**src/rtl/calc2_pkg.sv**
```systemverilog
// Shared types and the arithmetic kernel for the calc2 request/response port.
package calc2_pkg;

   typedef enum logic [3:0] {
      CMD_NOP = 4'd0,
      CMD_ADD = 4'd1,
      CMD_SUB = 4'd2,
      CMD_SHL = 4'd5,
      CMD_SHR = 4'd6
   } cmd_e;

   typedef enum logic [1:0] {
      RESP_NONE = 2'd0,
      RESP_OK   = 2'd1,
      RESP_ERR  = 2'd2
   } resp_e;

   typedef logic [1:0] tag_t;

   localparam int NUM_TAGS = 4;

   // cmd is kept as raw bits so invalid opcodes survive to the response stage.
   typedef struct packed {
      logic [3:0]  cmd;
      logic [31:0] op1;
      logic [31:0] op2;
      tag_t        tag;
      logic        dup;
   } job_t;

   typedef struct packed {
      resp_e       resp;
      logic [31:0] data;
      tag_t        tag;
   } rsp_t;

   // A duplicate never owns its tag bit, so its response must not clear it.
   typedef struct packed {
      rsp_t        rsp;
      logic        owns_tag;
   } ent_t;

   function automatic logic is_shift(input logic [3:0] cmd);
      return (cmd == CMD_SHL) || (cmd == CMD_SHR);
   endfunction

   function automatic ent_t exec_job(input job_t j);
      ent_t        e;
      logic [32:0] sum;
      e.rsp.resp = RESP_ERR;
      e.rsp.data = '0;
      e.rsp.tag  = j.tag;
      e.owns_tag = !j.dup;
      sum        = {1'b0, j.op1} + {1'b0, j.op2};
      if (!j.dup) begin
         case (j.cmd)
            CMD_ADD: begin
               if (!sum[32]) begin
                  e.rsp.resp = RESP_OK;
                  e.rsp.data = sum[31:0];
               end
            end
            CMD_SUB: begin
               if (j.op2 <= j.op1) begin
                  e.rsp.resp = RESP_OK;
                  e.rsp.data = j.op1 - j.op2;
               end
            end
            CMD_SHL: begin
               e.rsp.resp = RESP_OK;
               e.rsp.data = j.op1 << j.op2[4:0];
            end
            CMD_SHR: begin
               e.rsp.resp = RESP_OK;
               e.rsp.data = j.op1 >> j.op2[4:0];
            end
            default: ;
         endcase
      end
      return e;
   endfunction

endpackage

```
**src/rtl/calc2_resp_fifo.sv**
```systemverilog
// Response queue with two push ports (port a is the older result) and one pop.
// Pushes that find no room are refused and reported on drop_a/drop_b.
module calc2_resp_fifo
   import calc2_pkg::*;
#(
   parameter int DEPTH = 4
) (
   input  logic clk,
   input  logic rst_n,
   input  logic push_a,
   input  ent_t data_a,
   input  logic push_b,
   input  ent_t data_b,
   input  logic pop,
   output ent_t head,
   output logic full,
   output logic empty,
   output logic drop_a,
   output logic drop_b
);

   localparam int AW = $clog2(DEPTH);
   localparam int CW = AW + 1;

   ent_t          mem [DEPTH];
   logic [AW-1:0] wr_ptr;
   logic [AW-1:0] rd_ptr;
   logic [CW-1:0] count;

   logic          do_pop;
   logic          acc_a;
   logic          acc_b;
   logic [CW-1:0] space;
   logic [1:0]    n_push;

   assign empty  = (count == '0);
   assign full   = (count == CW'(DEPTH));
   assign head   = mem[rd_ptr];
   assign do_pop = pop && !empty;

   // A same-cycle pop frees one slot for the incoming results.
   always_comb begin
      // NOTE: every signal driven here gets a default first, so no path can infer a latch.
      space  = CW'(DEPTH) - count + CW'(do_pop);
      acc_a  = 1'b0;
      acc_b  = 1'b0;
      if (push_a && space != '0) acc_a = 1'b1;
      if (push_b && space > CW'(acc_a)) acc_b = 1'b1;
      n_push = {1'b0, acc_a} + {1'b0, acc_b};
      drop_a = push_a && !acc_a;
      drop_b = push_b && !acc_b;
   end

   // NOTE: storage is not reset; only the pointers and count define which entries are valid.
   always_ff @(posedge clk) begin
      if (acc_a) mem[wr_ptr] <= data_a;
      if (acc_b) mem[wr_ptr + AW'(acc_a)] <= data_b;
   end

   always_ff @(posedge clk or negedge rst_n) begin
      if (!rst_n) begin
         wr_ptr <= '0;
         rd_ptr <= '0;
         count  <= '0;
      end else begin
         wr_ptr <= wr_ptr + AW'(n_push);
         if (do_pop) rd_ptr <= rd_ptr + AW'(1);
         count  <= count + CW'(n_push) - CW'(do_pop);
      end
   end

endmodule

```
**src/rtl/calc2_port_responder.sv**
```systemverilog
// One calc2 port: two-cycle command capture, add/sub and shift pipes of
// different depths, a response queue and one-cycle tagged responses.
module calc2_port_responder
   import calc2_pkg::*;
#(
   parameter int ADD_LAT   = 2,
   parameter int SHIFT_LAT = 4,
   parameter int RQ_DEPTH  = 4
) (
   input  logic        c_clk,
   input  logic        reset,
   input  logic [3:0]  req_cmd_in,
   input  logic [31:0] req_data_in,
   input  logic [1:0]  req_tag_in,
   output logic [1:0]  out_resp,
   output logic [31:0] out_data,
   output logic [1:0]  out_tag,
   output logic        err_o
);

   // With distinct latencies the deeper pipe always holds the older job on a tie.
   localparam bit SHIFT_OLDER = (SHIFT_LAT > ADD_LAT);

   typedef enum logic {ST_IDLE, ST_OP2} state_e;

   state_e              state;
   logic [3:0]          cmd_q;
   logic [31:0]         op1_q;
   tag_t                tag_q;
   logic [NUM_TAGS-1:0] inflight;

   job_t                job;
   ent_t                job_res;
   logic                dispatch;
   logic                to_shift;
   logic                to_add;

   logic                add_v [ADD_LAT];
   ent_t                add_q [ADD_LAT];
   logic                sh_v  [SHIFT_LAT];
   ent_t                sh_q  [SHIFT_LAT];

   logic                push_a, push_b;
   ent_t                data_a, data_b;
   ent_t                head;
   logic                q_full, q_empty;
   logic                drop_a, drop_b;
   logic                pop;
   logic [NUM_TAGS-1:0] set_vec, clr_vec;

   // The operand2 cycle is the dispatch cycle; req_cmd_in is not looked at here.
   always_ff @(posedge c_clk or negedge reset) begin
      if (!reset) begin
         state <= ST_IDLE;
         cmd_q <= '0;
         op1_q <= '0;
         tag_q <= '0;
      end else begin
         // NOTE: sequential state uses non-blocking assignments so every flop samples pre-edge values.
         case (state)
            ST_IDLE: begin
               if (req_cmd_in != CMD_NOP) begin
                  cmd_q <= req_cmd_in;
                  op1_q <= req_data_in;
                  tag_q <= req_tag_in;
                  state <= ST_OP2;
               end
            end
            ST_OP2:  state <= ST_IDLE;
            default: state <= ST_IDLE;
         endcase
      end
   end

   assign dispatch = (state == ST_OP2);

   always_comb begin
      job.cmd = cmd_q;
      job.op1 = op1_q;
      job.op2 = req_data_in;
      job.tag = tag_q;
      job.dup = inflight[tag_q];
   end

   assign job_res  = exec_job(job);
   assign to_shift = dispatch && !job.dup && is_shift(cmd_q);
   assign to_add   = dispatch && !to_shift;

   always_ff @(posedge c_clk or negedge reset) begin
      if (!reset) begin
         for (int i = 0; i < ADD_LAT; i++) begin
            add_v[i] <= 1'b0;
            add_q[i] <= '0;
         end
      end else begin
         add_v[0] <= to_add;
         add_q[0] <= job_res;
         for (int i = 1; i < ADD_LAT; i++) begin
            add_v[i] <= add_v[i-1];
            add_q[i] <= add_q[i-1];
         end
      end
   end

   always_ff @(posedge c_clk or negedge reset) begin
      if (!reset) begin
         for (int i = 0; i < SHIFT_LAT; i++) begin
            sh_v[i] <= 1'b0;
            sh_q[i] <= '0;
         end
      end else begin
         sh_v[0] <= to_shift;
         sh_q[0] <= job_res;
         for (int i = 1; i < SHIFT_LAT; i++) begin
            sh_v[i] <= sh_v[i-1];
            sh_q[i] <= sh_q[i-1];
         end
      end
   end

   assign push_a = SHIFT_OLDER ? sh_v[SHIFT_LAT-1] : add_v[ADD_LAT-1];
   assign data_a = SHIFT_OLDER ? sh_q[SHIFT_LAT-1] : add_q[ADD_LAT-1];
   assign push_b = SHIFT_OLDER ? add_v[ADD_LAT-1] : sh_v[SHIFT_LAT-1];
   assign data_b = SHIFT_OLDER ? add_q[ADD_LAT-1] : sh_q[SHIFT_LAT-1];

   calc2_resp_fifo #(
      .DEPTH (RQ_DEPTH)
   ) u_fifo (
      .clk    (c_clk),
      .rst_n  (reset),
      .push_a (push_a),
      .data_a (data_a),
      .push_b (push_b),
      .data_b (data_b),
      .pop    (pop),
      .head   (head),
      .full   (q_full),
      .empty  (q_empty),
      .drop_a (drop_a),
      .drop_b (drop_b)
   );

   assign pop = !q_empty;

   // Tag bits are released when the response is driven or when the result is dropped.
   always_comb begin
      set_vec = '0;
      clr_vec = '0;
      if (dispatch && !job.dup) set_vec[tag_q] = 1'b1;
      if (pop && head.owns_tag) clr_vec[head.rsp.tag] = 1'b1;
      if (drop_a && data_a.owns_tag) clr_vec[data_a.rsp.tag] = 1'b1;
      if (drop_b && data_b.owns_tag) clr_vec[data_b.rsp.tag] = 1'b1;
   end

   always_ff @(posedge c_clk or negedge reset) begin
      if (!reset) begin
         out_resp <= '0;
         out_data <= '0;
         out_tag  <= '0;
         err_o    <= 1'b0;
         inflight <= '0;
      end else begin
         if (pop) begin
            out_resp <= head.rsp.resp;
            out_data <= head.rsp.data;
            out_tag  <= head.rsp.tag;
         end else begin
            out_resp <= '0;
            out_data <= '0;
            out_tag  <= '0;
         end
         inflight <= (inflight & ~clr_vec) | set_vec;
         if (drop_a || drop_b) err_o <= 1'b1;
      end
   end

   a_resp_legal: assert property (@(posedge c_clk) disable iff (!reset)
      out_resp != 2'd3);

   a_data_zero: assert property (@(posedge c_clk) disable iff (!reset)
      (out_resp != RESP_OK) |-> (out_data == '0));

endmodule

```
**config.mk**
```make
export PLATFORM = asap7
export DESIGN_NAME = calc2_port_responder
export DESIGN_NICKNAME = d
export VERILOG_FILES = /design/src/rtl/calc2_pkg.sv /design/src/rtl/calc2_resp_fifo.sv /design/src/rtl/calc2_port_responder.sv
export SDC_FILE = /design/constraint.sdc
export NUM_CORES = 1
export LEC_CHECK = 0
export BUFFER_PORTS_ARGS = -buffer_cell BUFx4_ASAP7_75t_R
export CORE_ASPECT_RATIO = 0.5
export CORE_MARGIN = 2
export CORE_UTILIZATION = 55
export CORNER = WC
export CTS_CLUSTER_SIZE = 8
export DETAILED_ROUTE_END_ITERATION = 10
export MAX_ROUTING_LAYER = M5
export PLACE_DENSITY = 0.78
export RECOVER_POWER = 100
export SETUP_SLACK_MARGIN = 30.0
export SLEW_MARGIN = 20
export SYNTH_ARGS = -nofsm -noshare
export SYNTH_HDL_FRONTEND = slang
export SYNTH_SLANG_ARGS = --single-unit
```
**constraint.sdc**
```tcl
# times in ps, capacitances in fF
create_clock -name c_clk -period 935 [get_ports c_clk]
set_input_delay 187 -clock c_clk [delete_from_list [all_inputs] [get_ports c_clk]]
set_output_delay 187 -clock c_clk [all_outputs]
set_load 5 [all_outputs]
```
Word-level counts from Yosys, hierarchy flattened --
Memories as Yosys holds them, arrays and structs flattened. Cells that the tools add are included.
Operators by class: add/sub/neg operators 10, multiplexer cells 29, reductions and logical operators 25, shift operators 2, equal/unequal tests 4, bitwise gates (word level) 6, $lt $le $gt $ge 10
Operators with widths (count):
- 34-bit one-hot mux with 4 select lines | 1
- 34-bit two-way mux | 3
- 32-bit by 32-bit adder with 33-bit output | 1
- 32-bit less-or-equal comparator | 1
- 32-bit two-way mux | 1
- 32-bit by 5-bit left shift with 32-bit output | 1
- 32-bit by 5-bit >> shifter with 32-bit output | 1
- 32-bit subtractor | 1
- 4-bit two-way mux | 4
- 1-bit logical AND | 14
- 2-bit by 3-bit < comparator with 1-bit output, second input constant | 4
- 1-bit two-way mux | 12
- 4-bit OR | 3
- 1-bit demux with 2-bit select | 4
- 4-bit by 3-bit equality test with 1-bit output, second input constant | 2
- 2-bit by 1-bit >= comparator with 1-bit output, second input constant | 4
- 1-bit logical NOT | 5
- 4-bit AND | 1
- 4-bit by 1-bit equality test with 1-bit output, second input constant | 1
- 4-bit by 2-bit equality test with 1-bit output, second input constant | 1
- 2-bit two-way mux | 2
- 4-bit inverter | 1
- 4-bit nonzero test | 1
- 3-bit by 1-bit adder with 3-bit output | 1
- 15 further kinds | 16
Storage, ports and cells: input bits 40, output and inout port bits 37, bits in registers 241, bits in writable memories 148, logic and storage cells 121, memories 1
Memories:
- u_fifo.mem | depth 4, bits a word 37, read ports 1, clocked after Yosys merged registers in 0, wr ports 2, RTL line calc2_resp_fifo.sv:25 | ent_t mem [DEPTH];

Depth between registers and ports, before layout --
Gate-level depths: netlist of the first run.
word-level depth 16, gate-level depth with buffers 13, depth with buffers taken out 11

Cells and area by module --
From an unflattened synthesis of the first run, not the netlist that was laid out.
Unflattened totals: cell total of the unflattened synthesis 2811, area, all modules 368.714 um^2
Modules (own cells, without submodules):
- calc2_port_responder | area each 241.576 um^2, cells each 1840, instances 1, seq. area each 88.705 um^2
- calc2_resp_fifo | area each 127.138 um^2, cells each 971, instances 1, seq. area each 45.810 um^2

Worst setup path after synthesis of the first run --
No wires, ideal clock.
kind input to register, from input req_data_in[1], to register sh_q[144] (netlist bit), cell stages on the path 13, setup slack 149.5 ps, path buffers 3, library setup time 34.6 ps, data required time 900.4 ps, data arrival time 750.9 ps, cell sequence INVx1 > BUFx2 > BUFx2 > FAx1 > MAJx2 > MAJx2 > AOI21x1 > OA211x2 > OR3x2 > AND2x4 > BUFx12f > AND3x1 > OA31x2
RTL lines:
- start: declaration | RTL line calc2_port_responder.sv:13 | input logic [31:0] req_data_in,
- end signal: indexed assignment | RTL line calc2_port_responder.sv:116 | sh_q[i] <= sh_q[i-1];
- end: declaration | RTL line calc2_port_responder.sv:41 | ent_t sh_q [SHIFT_LAT];

Final worst setup path of the first run --
from register u_fifo.rd_ptr[0], to register out_data[5]
On the way: cells in the longest elaborated chain, start to end 2
Ends and longest elaborated chain:
- start: declaration | RTL line calc2_resp_fifo.sv:27 | logic [AW-1:0] rd_ptr;
- start signal: assignment | RTL line calc2_resp_fifo.sv:67 | if (do_pop) rd_ptr <= rd_ptr + AW'(1);
- memory 4 x 37 bit
- 32-bit two-way mux | RTL line calc2_port_responder.sv:163 | if (pop) begin
- end signal: assignment | RTL line calc2_port_responder.sv:165 | out_data <= head.rsp.data;
- end: declaration | RTL line calc2_port_responder.sv:16 | output logic [31:0] out_data,
No other way between the ends. A chain may end at the register's enable or synchronous reset.

==> results of run 1 <==
[sequential cells by signal (all words and copies together), names as in the netlist]
signal	cells
u_fifo.mem	148
cmd_q	4
err_o	1
out_data	32
dispatch	1
u_fifo.wr_ptr	2
add_v	1
u_fifo.count	3
out_resp	2
push_b	1
op1_q	32
sh_v	3
sh_q	111
u_fifo.rd_ptr	2
tag_q	2
out_tag	2
data_a	37
inflight	4
push_a	1
[cells in the mapped netlist, types with 8 or more instances]
master / number
DFFHQNx1: 148
AO32x1: 8
OR2x2: 92
DFFASRHQNx1: 241
AND3x1: 32
OA22x2: 95
OR3x1: 95
MAJx2: 30
OA33x2: 13
BUFx2: 201
NOR2x1: 83
XOR2x2: 35
OAI21x1: 115
AOI211x1: 11
AOI21x1: 28
OA211x2: 212
AO21x1: 213
AO22x1: 10
INVx1: 308
XNOR2x2: 74
OA21x2: 221
BUFx3: 9
NAND2x1: 209
OR4x1: 24
AO221x1: 26
AND2x2: 163
[layer usage]
metal  global-route usage (%)  share of wire [%]
M7                          -                  0
M6                          -                  0
M5                       1.88                2.5
M4                       2.87                 13
M3                       22.6                 49
M2                       26.1                 35
[final cells by class]
| cell class | count | area (um2) |
|---|---|---|
| Multi-Input combinational cell | 1849 | 199 |
| Clock inverter | 3 | 1.49 |
| Fill cell | 3312 | 252 |
| Sequential cell | 389 | 135 |
| Tap cell | 166 | 4.84 |
| Clock buffer | 94 | 19.6 |
| Tie cell | 241 | 10.5 |
| Timing Repair Buffer | 116 | 11.2 |
| Inverter | 308 | 13.5 |
[where the power goes]
part | total (W) | switching [W] | internal, W
Combinational | 0.000921 | 0.000453 | 0.000465
Clock | 0.000521 | 0.000182 | 0.000339
Sequential | 0.000576 | 0.0000869 | 0.000488
Total | 0.00202 | 0.000721 | 0.00129
[worst max-delay path: stages, from the launching register on]
cell and delay, ps:
DFFASRHQNx1 174, BUFx2 224, BUFx2 206, OA211x2 88
OA21x2 38
[final timing paths]
kind,start,end,cells past startpoint
min in group asynchronous,reset,op1_q[2],1
hold / removal,sh_q[39],data_a[2],1
setup / recovery,u_fifo.rd_ptr[0],out_data[5],4
hold reg to reg,sh_q[39],data_a[2],1
max in group asynchronous,reset,data_a[18],3
setup reg to reg,u_fifo.rd_ptr[0],out_data[5],4
[per-stage QoR]
stage | worst slack [ps] | power [W] | hold WS (ps) | cell area, um2 | cells
after detailed placement | 133 | 0.00149 | 67.7 | 374 | 3068
after floorplan | 149 | 0.00136 | 67.2 | 374 | 3007
final | 112 | 0.00202 | 47.9 | 394 | 3166
after global routing | 94.0 | 0.00208 | 48.9 | 394 | 3166
after global placement | 138 | 0.00147 | 67.3 | 373 | 3064
after CTS | 206 | 0.00201 | 36.8 | 395 | 3165
[kinds of logic (layout without fill, tap and decap cells)]
family                     after synthesis  after routing
adders and majority gates               32             32
buffers and inverters                  528            521
other                                    1            241
xor gates and xnor gates               111            111
DFF                                    389            389
AOI/OAI and AO/OA                      983            983
and+or+nand+nor                        723            723
==> impl_metrics.ini, run 1 <==
[status]
status = finished, violations left
violations = slew limit

[drt]
firstDrtPassIters = 5
drt_first_iter_violations = 857
via_count = 26360
m3_wirelength_um = 4160
ant_nets = 0
wl_per_cell_um = 2.67
drt-m2-wl_um = 2980
via_per_inst = 8.33
routed_wl_um = 8470
drcViolationCount = 0
wl_m4_um = 1110

[synthesis]
synth_fa_ha_area_share_pct = 1.19
synth_top_area_share_pct = 25.1
synth_xor_area_share_pct = 4.90
synth_top_cell_by_area = DFFASRHQNx1
ys_warn_count = 1
ys_seq_area_share_pct = 37.0
synth_ff_type = DFFASRHQNx1
synth_comb_area_leader = compound AO/OA/AOI/OAI gates
netlist_instances = 2767
avgSynthCellArea_um2 = 0.131
synthArstFlopShare_pct = 62.0
yosys.area_share.simple_pct = 17.8
ys_seq_elements = 389
synth.distinct_cells = 56
synth_compound_area_share_pct = 30.8
yosys-top-cells-area = DFFASRHQNx1 (25%), DFFHQNx1 (12%), OA211x2 (6.8%)
synth_area_um2 = 364

[floorplanning]
rows = 66
start_util_pct = 56.2
die_h_um = 22.2
ios = 77
die_w_um = 40.4
dieArea_um2 = 895
core-area_um2 = 647

[timing]
max-slew-margin-rel_pct = -61.6
fin_crit_ps = 823
fin_tns_setup_ps = 0
hold_violations = 0
finalSetupViolations = 0
final-max-slew-violation-count = 354
fmax_mhz = 1210
finClkSkew_ps = 21.0
worst_pin_slew_ps = 517
period_share_pct = 88.1
rsz0062_at_grt = false

[placed_design]
gp_congestion = 0.701
dp_hpwl_um = 5900
port_buffers = 76

[pwr]
leakagePower_nw = 4330
p_per_area_nw_per_um2 = 5120
ir_drop_mv = 2.75

[global_route]
overflow = 0
grt_pass1_vias = 22596
track_usage_pct = 14.3
grt_pass1_wl_um = 12600
grt_max_degree = 103

[cts]
hold_buffers = 0
worst_skew_pair.late_latency_ps = 155
htree_levels = 2
cts_buffer_depth = 3
cts_sinks = 389
postCtsSetupBuffers = 0
numCtsBuffers = 54
cts_resized = 0
clock-root-buffer = BUFx8
clkSlewWorstSetupHoldPaths_ps = 17
cts_tree = done

[finish]
diodes = 0
fin_util_pct = 61.0
nNetsFinal = 3001
area_delta_synth_final_pct = 8.46
drive_above_1_share_pct = 39.5
final_cell_mix = INVx1 (304), DFFASRHQNx1 (241), TIEHIx1 (241), OA21x2 (221), OA211x2 (212)
final_common_cell = INVx1

[critical_path]
crit_type = reg2reg
arrival_ps = 933
required_ps = 1044
end_kind = register
ff2ff_setup_slack_ps = 112
cp-start-kind = register
crit_fanout = 63

[hold_path]
hp-class = reg2reg

[job]
cap_violations = 0
No activity file was read; power rests on OpenSTA's default activity.
==> run 2: changes to the inputs <==
--- a/config.mk
+++ b/config.mk
@@ -8,12 +8,12 @@
 export BUFFER_PORTS_ARGS = -buffer_cell BUFx4_ASAP7_75t_R
 export CORE_ASPECT_RATIO = 0.5
 export CORE_MARGIN = 2
-export CORE_UTILIZATION = 55
+export CORE_UTILIZATION = 50
 export CORNER = WC
 export CTS_CLUSTER_SIZE = 8
 export DETAILED_ROUTE_END_ITERATION = 10
 export MAX_ROUTING_LAYER = M5
-export PLACE_DENSITY = 0.78
+export PLACE_DENSITY = 0.72
 export RECOVER_POWER = 100
 export SETUP_SLACK_MARGIN = 30.0
 export SLEW_MARGIN = 20
==> run 2 against run 1 <==
Effect of this change: the flow still finishes with violations (slew limit); sequential cell count is the same; final area up 0.48%; worst hold slack worse by 1.8 ps; clock-buffer cell count up 4; first-iteration DRC count rose by 6.3%; via count is 0.14% lower; total power hardly changed; clock power about the same; largest power group unchanged.
==> impl_metrics.ini, run 2 (synthesis gave the netlist of run 1 again) <==
[timing]
fin_ws_ps = 134
final-max-slew-violation-count = 207
fin_tns_setup_ps = 0
period_share_pct = 85.6
fin_crit_ps = 801
hold_violations = 0
max-slew-margin-rel_pct = -84.9
fmax_mhz = 1250
fin_hold_ws_ps = 46.1
finalSetupViolations = 0
finClkSkew_ps = 23.6
worst_pin_slew_ps = 592
rsz0062_at_grt = false

[finish]
diodes = 0
top_register = u_fifo.mem
n_fill_cell = 3676
drive_above_1_share_pct = 39.8
final_common_cell = INVx1
largest_reg_flops = 148
area_delta_synth_final_pct = 8.98
nNetsFinal = 3011
final_cell_mix = INVx1 (304), DFFASRHQNx1 (241), TIEHIx1 (241), OA21x2 (221), OA211x2 (212)

[floorplanning]
core-area_um2 = 720
rows = 70
die_h_um = 23.1
die_w_um = 42.1
dieArea_um2 = 972
start_util_pct = 50.5
ios = 77

[drt]
drcViolationCount = 0
via_count = 26322
routed_wl_um = 8600
via_per_inst = 8.25
ant_nets = 0
firstDrtPassIters = 4
drt_first_iter_violations = 911
wl_per_cell_um = 2.70

[global_route]
track_usage_pct = 13.3
overflow = 0
grt_pass1_wl_um = 12800
grt_max_degree = 93
grt_pass1_vias = 22546

[critical_path]
crit_fanout = 24
worstPathBufferInverterCount = 0
cp_slowest_stage_delay_ps = 177
crit_chain = FAx1 -> MAJx2 -> MAJx2 -> AOI21x1 -> OA211x2 -> OR3x2 -> AND2x2 -> AO221x2 -> AND2x2
arrival_ps = 911
crit_family = adder cells
end_kind = register
crit_type = reg2reg
required_ps = 1046
cp-start-kind = register
crit_slowest_cell = DFFASRHQNx1

[cts]
cts_resized = 0
postCtsSetupBuffers = 0
hold_buffers = 0
cts_tree = done
clock-root-buffer = BUFx8
clkSlewWorstSetupHoldPaths_ps = 17
numCtsBuffers = 54
htree_levels = 2
worst_skew_pair.late_latency_ps = 154
cts_sinks = 389
cts_buffer_depth = 3

[pwr]
leakagePower_nw = 4370
ir_drop_mv = 3.39
p_per_area_nw_per_um2 = 5090
p_total_w = 0.00202

[placed_design]
dp_hpwl_um = 6050
gp_congestion = 0.685
place_ws_ps = 102
port_buffers = 76

[status]
status = finished, violations left
violations = slew limit

[job]
cap_violations = 0

[hold_path]
hp-class = reg2reg
==> run 2: cell type report <==
class	instances	area [um2]	share of cell area [%]
multi-input combinational	1849	199	50.1
sequential	389	135	33.9
clock buffer	98	19.9	5.03
inverter	308	13.5	3.42
timing repair buffer	126	12.6	3.17
tie	241	10.5	2.66
tap	176	5.13	1.29
clock inverter	3	1.49	0.375
==> run 2: power breakdown <==
part / leakage [nW] / internal (W) / switching [W]
Combinational: 3030 / 0.000465 / 0.000451
Clock: 426 / 0.000342 / 0.000181
Sequential: 909 / 0.000488 / 0.0000872
==> run 2: final timing paths <==
path | start | endpoint | slack (ps) | depth (start not counted)
max reg2reg | op1_q[1] | sh_q[118] | 134 | 9
min in group asynchronous | reset | out_data[8] | 156 | 1
min reg2reg | sh_q[69] | data_a[32] | 46 | 1
max | op1_q[1] | sh_q[118] | 134 | 9
min | sh_q[69] | data_a[32] | 46 | 1
max in group asynchronous | reset | sh_q[125] | 344 | 2
==> run 2: metrics by stage <==
step	cell area, um2	std cells	util, %
floorplan	374	3007	-
global placement	374	3078	51.9
detailed placement	374	3081	52.0
CTS	396	3182	55.0
global route	396	3190	55.1
finish	396	3190	55.1
==> run 2: routing by layer <==
metal / routed length (um) / share of wire [%] / track usage, %
M7: 0 / 0 / -
M6: 0 / 0 / -
M5: 240 / 2.8 / 2.01
M4: 1080 / 13 / 2.68
M3: 4160 / 48 / 20.7
M2: 3120 / 36 / 24.4
==> run 3: changes to the inputs <==
--- a/config.mk
+++ b/config.mk
@@ -5,15 +5,15 @@
 export SDC_FILE = /design/constraint.sdc
 export NUM_CORES = 1
 export LEC_CHECK = 0
-export BUFFER_PORTS_ARGS = -buffer_cell BUFx4_ASAP7_75t_R
 export CORE_ASPECT_RATIO = 0.5
 export CORE_MARGIN = 2
 export CORE_UTILIZATION = 50
 export CORNER = WC
 export CTS_CLUSTER_SIZE = 8
 export DETAILED_ROUTE_END_ITERATION = 10
+export DONT_BUFFER_PORTS = 1
 export MAX_ROUTING_LAYER = M5
-export PLACE_DENSITY = 0.72
+export PLACE_DENSITY_LB_ADDON = 0.2
 export RECOVER_POWER = 100
 export SETUP_SLACK_MARGIN = 30.0
 export SLEW_MARGIN = 20
==> run 3 against run 2 <==
Effect of this change: the run ends with capacitance limit, slew limit unresolved; sequential cell count unchanged; combinational power shrank 3.3%; worst hold slack got worse by 3.6 ps; total power is 1.7% lower; final cell count down 2.7%; critical path depth is 5 lower; maximum frequency is 0.82% higher; sequential share of layout area grew 0.82 points; setup slack better by 6.5 ps; core utilization decreased by 1.3 points; non-clock buffer count is 82 lower; critical path type unchanged; largest cell class unchanged; largest power group unchanged.
==> impl_metrics.ini, run 3 (synthesis gave the netlist of run 1 again) <==
[status]
status = finished, violations left
violations = capacitance limit, slew limit

[critical_path]
end_kind = register
arrival_ps = 901
crit_chain = BUFx2 -> BUFx2 -> OA211x2 -> OA21x2
required_ps = 1042
ff2ff_setup_slack_ps = 141
crit_type = reg2reg
crit_slowest_cell = BUFx2
worstPathBufferInverterCount = 2
reg2reg_from = u_fifo.rd_ptr[0]
cp_slowest_stage_delay_ps = 262
crit_fanout = 78
crit_family = buffers and inverters
crit_path_start = u_fifo.rd_ptr[0]
cp-start-kind = register
crit_path_frequent_cell = BUFx2

[drt]
ant_nets = 0
wl_per_cell_um = 2.78
via_per_inst = 8.31
drcViolationCount = 0
firstDrtPassIters = 4
drt_first_iter_violations = 729
routed_wl_um = 8620
via_count = 25791

[cts]
cts_buffer_depth = 3
postCtsSetupBuffers = 0
clock-root-buffer = BUFx8
clkSlewWorstSetupHoldPaths_ps = 18
worst_skew_pair.late_latency_ps = 153
cts_tree = done
numCtsBuffers = 54
cts_sinks = 389
htree_levels = 2

[placed_design]
port_buffers = 0
dp_hpwl_um = 6040
gp_congestion = 0.725
placed_cell_area_um2 = 366

[timing]
fin_crit_ps = 794
hold_violations = 0
finClkSkew_ps = 21.5
rsz0062_at_grt = false
fmax_mhz = 1260
final-max-slew-violation-count = 350
fin_tns_setup_ps = 0
worst_pin_slew_ps = 781
finalSetupViolations = 0
period_share_pct = 84.9
max-slew-margin-rel_pct = -144

[global_route]
grt_pass1_vias = 21938
overflow = 0
grt_pass1_wl_um = 12700
track_usage_pct = 13.3
grt_max_degree = 123

[finish]
area_delta_synth_final_pct = 6.41
final_common_cell = INVx1
multi_input_area_um2 = 199
drive_above_1_share_pct = 38.0
diodes = 0
fin_util_pct = 53.8
nNetsFinal = 2929
final_cell_mix = INVx1 (304), DFFASRHQNx1 (241), TIEHIx1 (241), OA21x2 (221)
n_fill_cell = 3834
largest_reg_flops = 148
fin_area_um2 = 387
top_register = u_fifo.mem
seq_area_um2 = 135

[floorplanning]
core-area_um2 = 720
rows = 70
start_util_pct = 50.5
die_w_um = 42.1
die_h_um = 23.1
dieArea_um2 = 972
ios = 77

[job]
cap_violations = 2

[hold_path]
hp-class = in2reg
min-delay-start = req_data_in[8]

[pwr]
leakagePower_nw = 4170
p_per_area_nw_per_um2 = 5130
ir_drop_mv = 2.40
run 3: through the flow:
stage                     setup WS, ps  hold WS (ps)  cells  power [W]
after floorplan                    149          67.2   3007    0.00136
after global placement             184          67.2   2995    0.00145
after detailed placement           173          67.8   2999    0.00146
after CTS                          208          33.8   3096    0.00198
after global routing               105          32.4   3103    0.00205
final                              141          42.6   3103    0.00198
run 3: final cells by class:
cell class / instances / share of cell area, %
clock buffers: 94 / 5.14
clock inverters: 2 / 0.256
inverters: 308 / 3.50
multi-input cells: 1849 / 51.3
flip-flops and latches: 389 / 34.8
well taps: 176 / 1.33
tie cells: 241 / 2.72
repair buffers: 44 / 0.972
run 3: metal layers:
metal	GRT usage (%)	vias to the layer above	wire length, um
M3	20.3	1614	4100
M6	-	0	0
M4	2.52	176	918
M2	25.1	14482	3360
M1	-	9519	-
M5	2.01	0	241
M7	-	-	0
run 3: timing repair:
action                    in CTS  in global routing
resized for setup              0                  0
hold endpoints to repair      14                  0
hold buffers                   1                  0
run 3: report_power, final:
part | total, W | leakage (nW) | switching (W) | internal, W
Sequential | 0.000576 | 909 | 0.0000874 | 0.000488
Combinational | 0.000889 | 2840 | 0.000438 | 0.000448
Clock | 0.000519 | 423 | 0.000178 | 0.000341
Total | 0.00198 | 4170 | 0.000703 | 0.00128
run 3: path summary, 6_finish.rpt:
check                           cells past startpoint      endpoint
worst min register to register                      1    data_a[35]
worst max register to register                      4  out_data[19]
worst min-delay path                                1      op1_q[8]
worst max-delay path                                4  out_data[19]
max in group asynchronous                           3     sh_q[124]
min in group asynchronous                           1   out_data[8]
run 3: worst reg2reg max path: cells and delay by family, from the launching register on:
family | cells | stage delay (ps)
buf+inv | 2 | 410
compound gates | 2 | 170
flops | 1 | 167
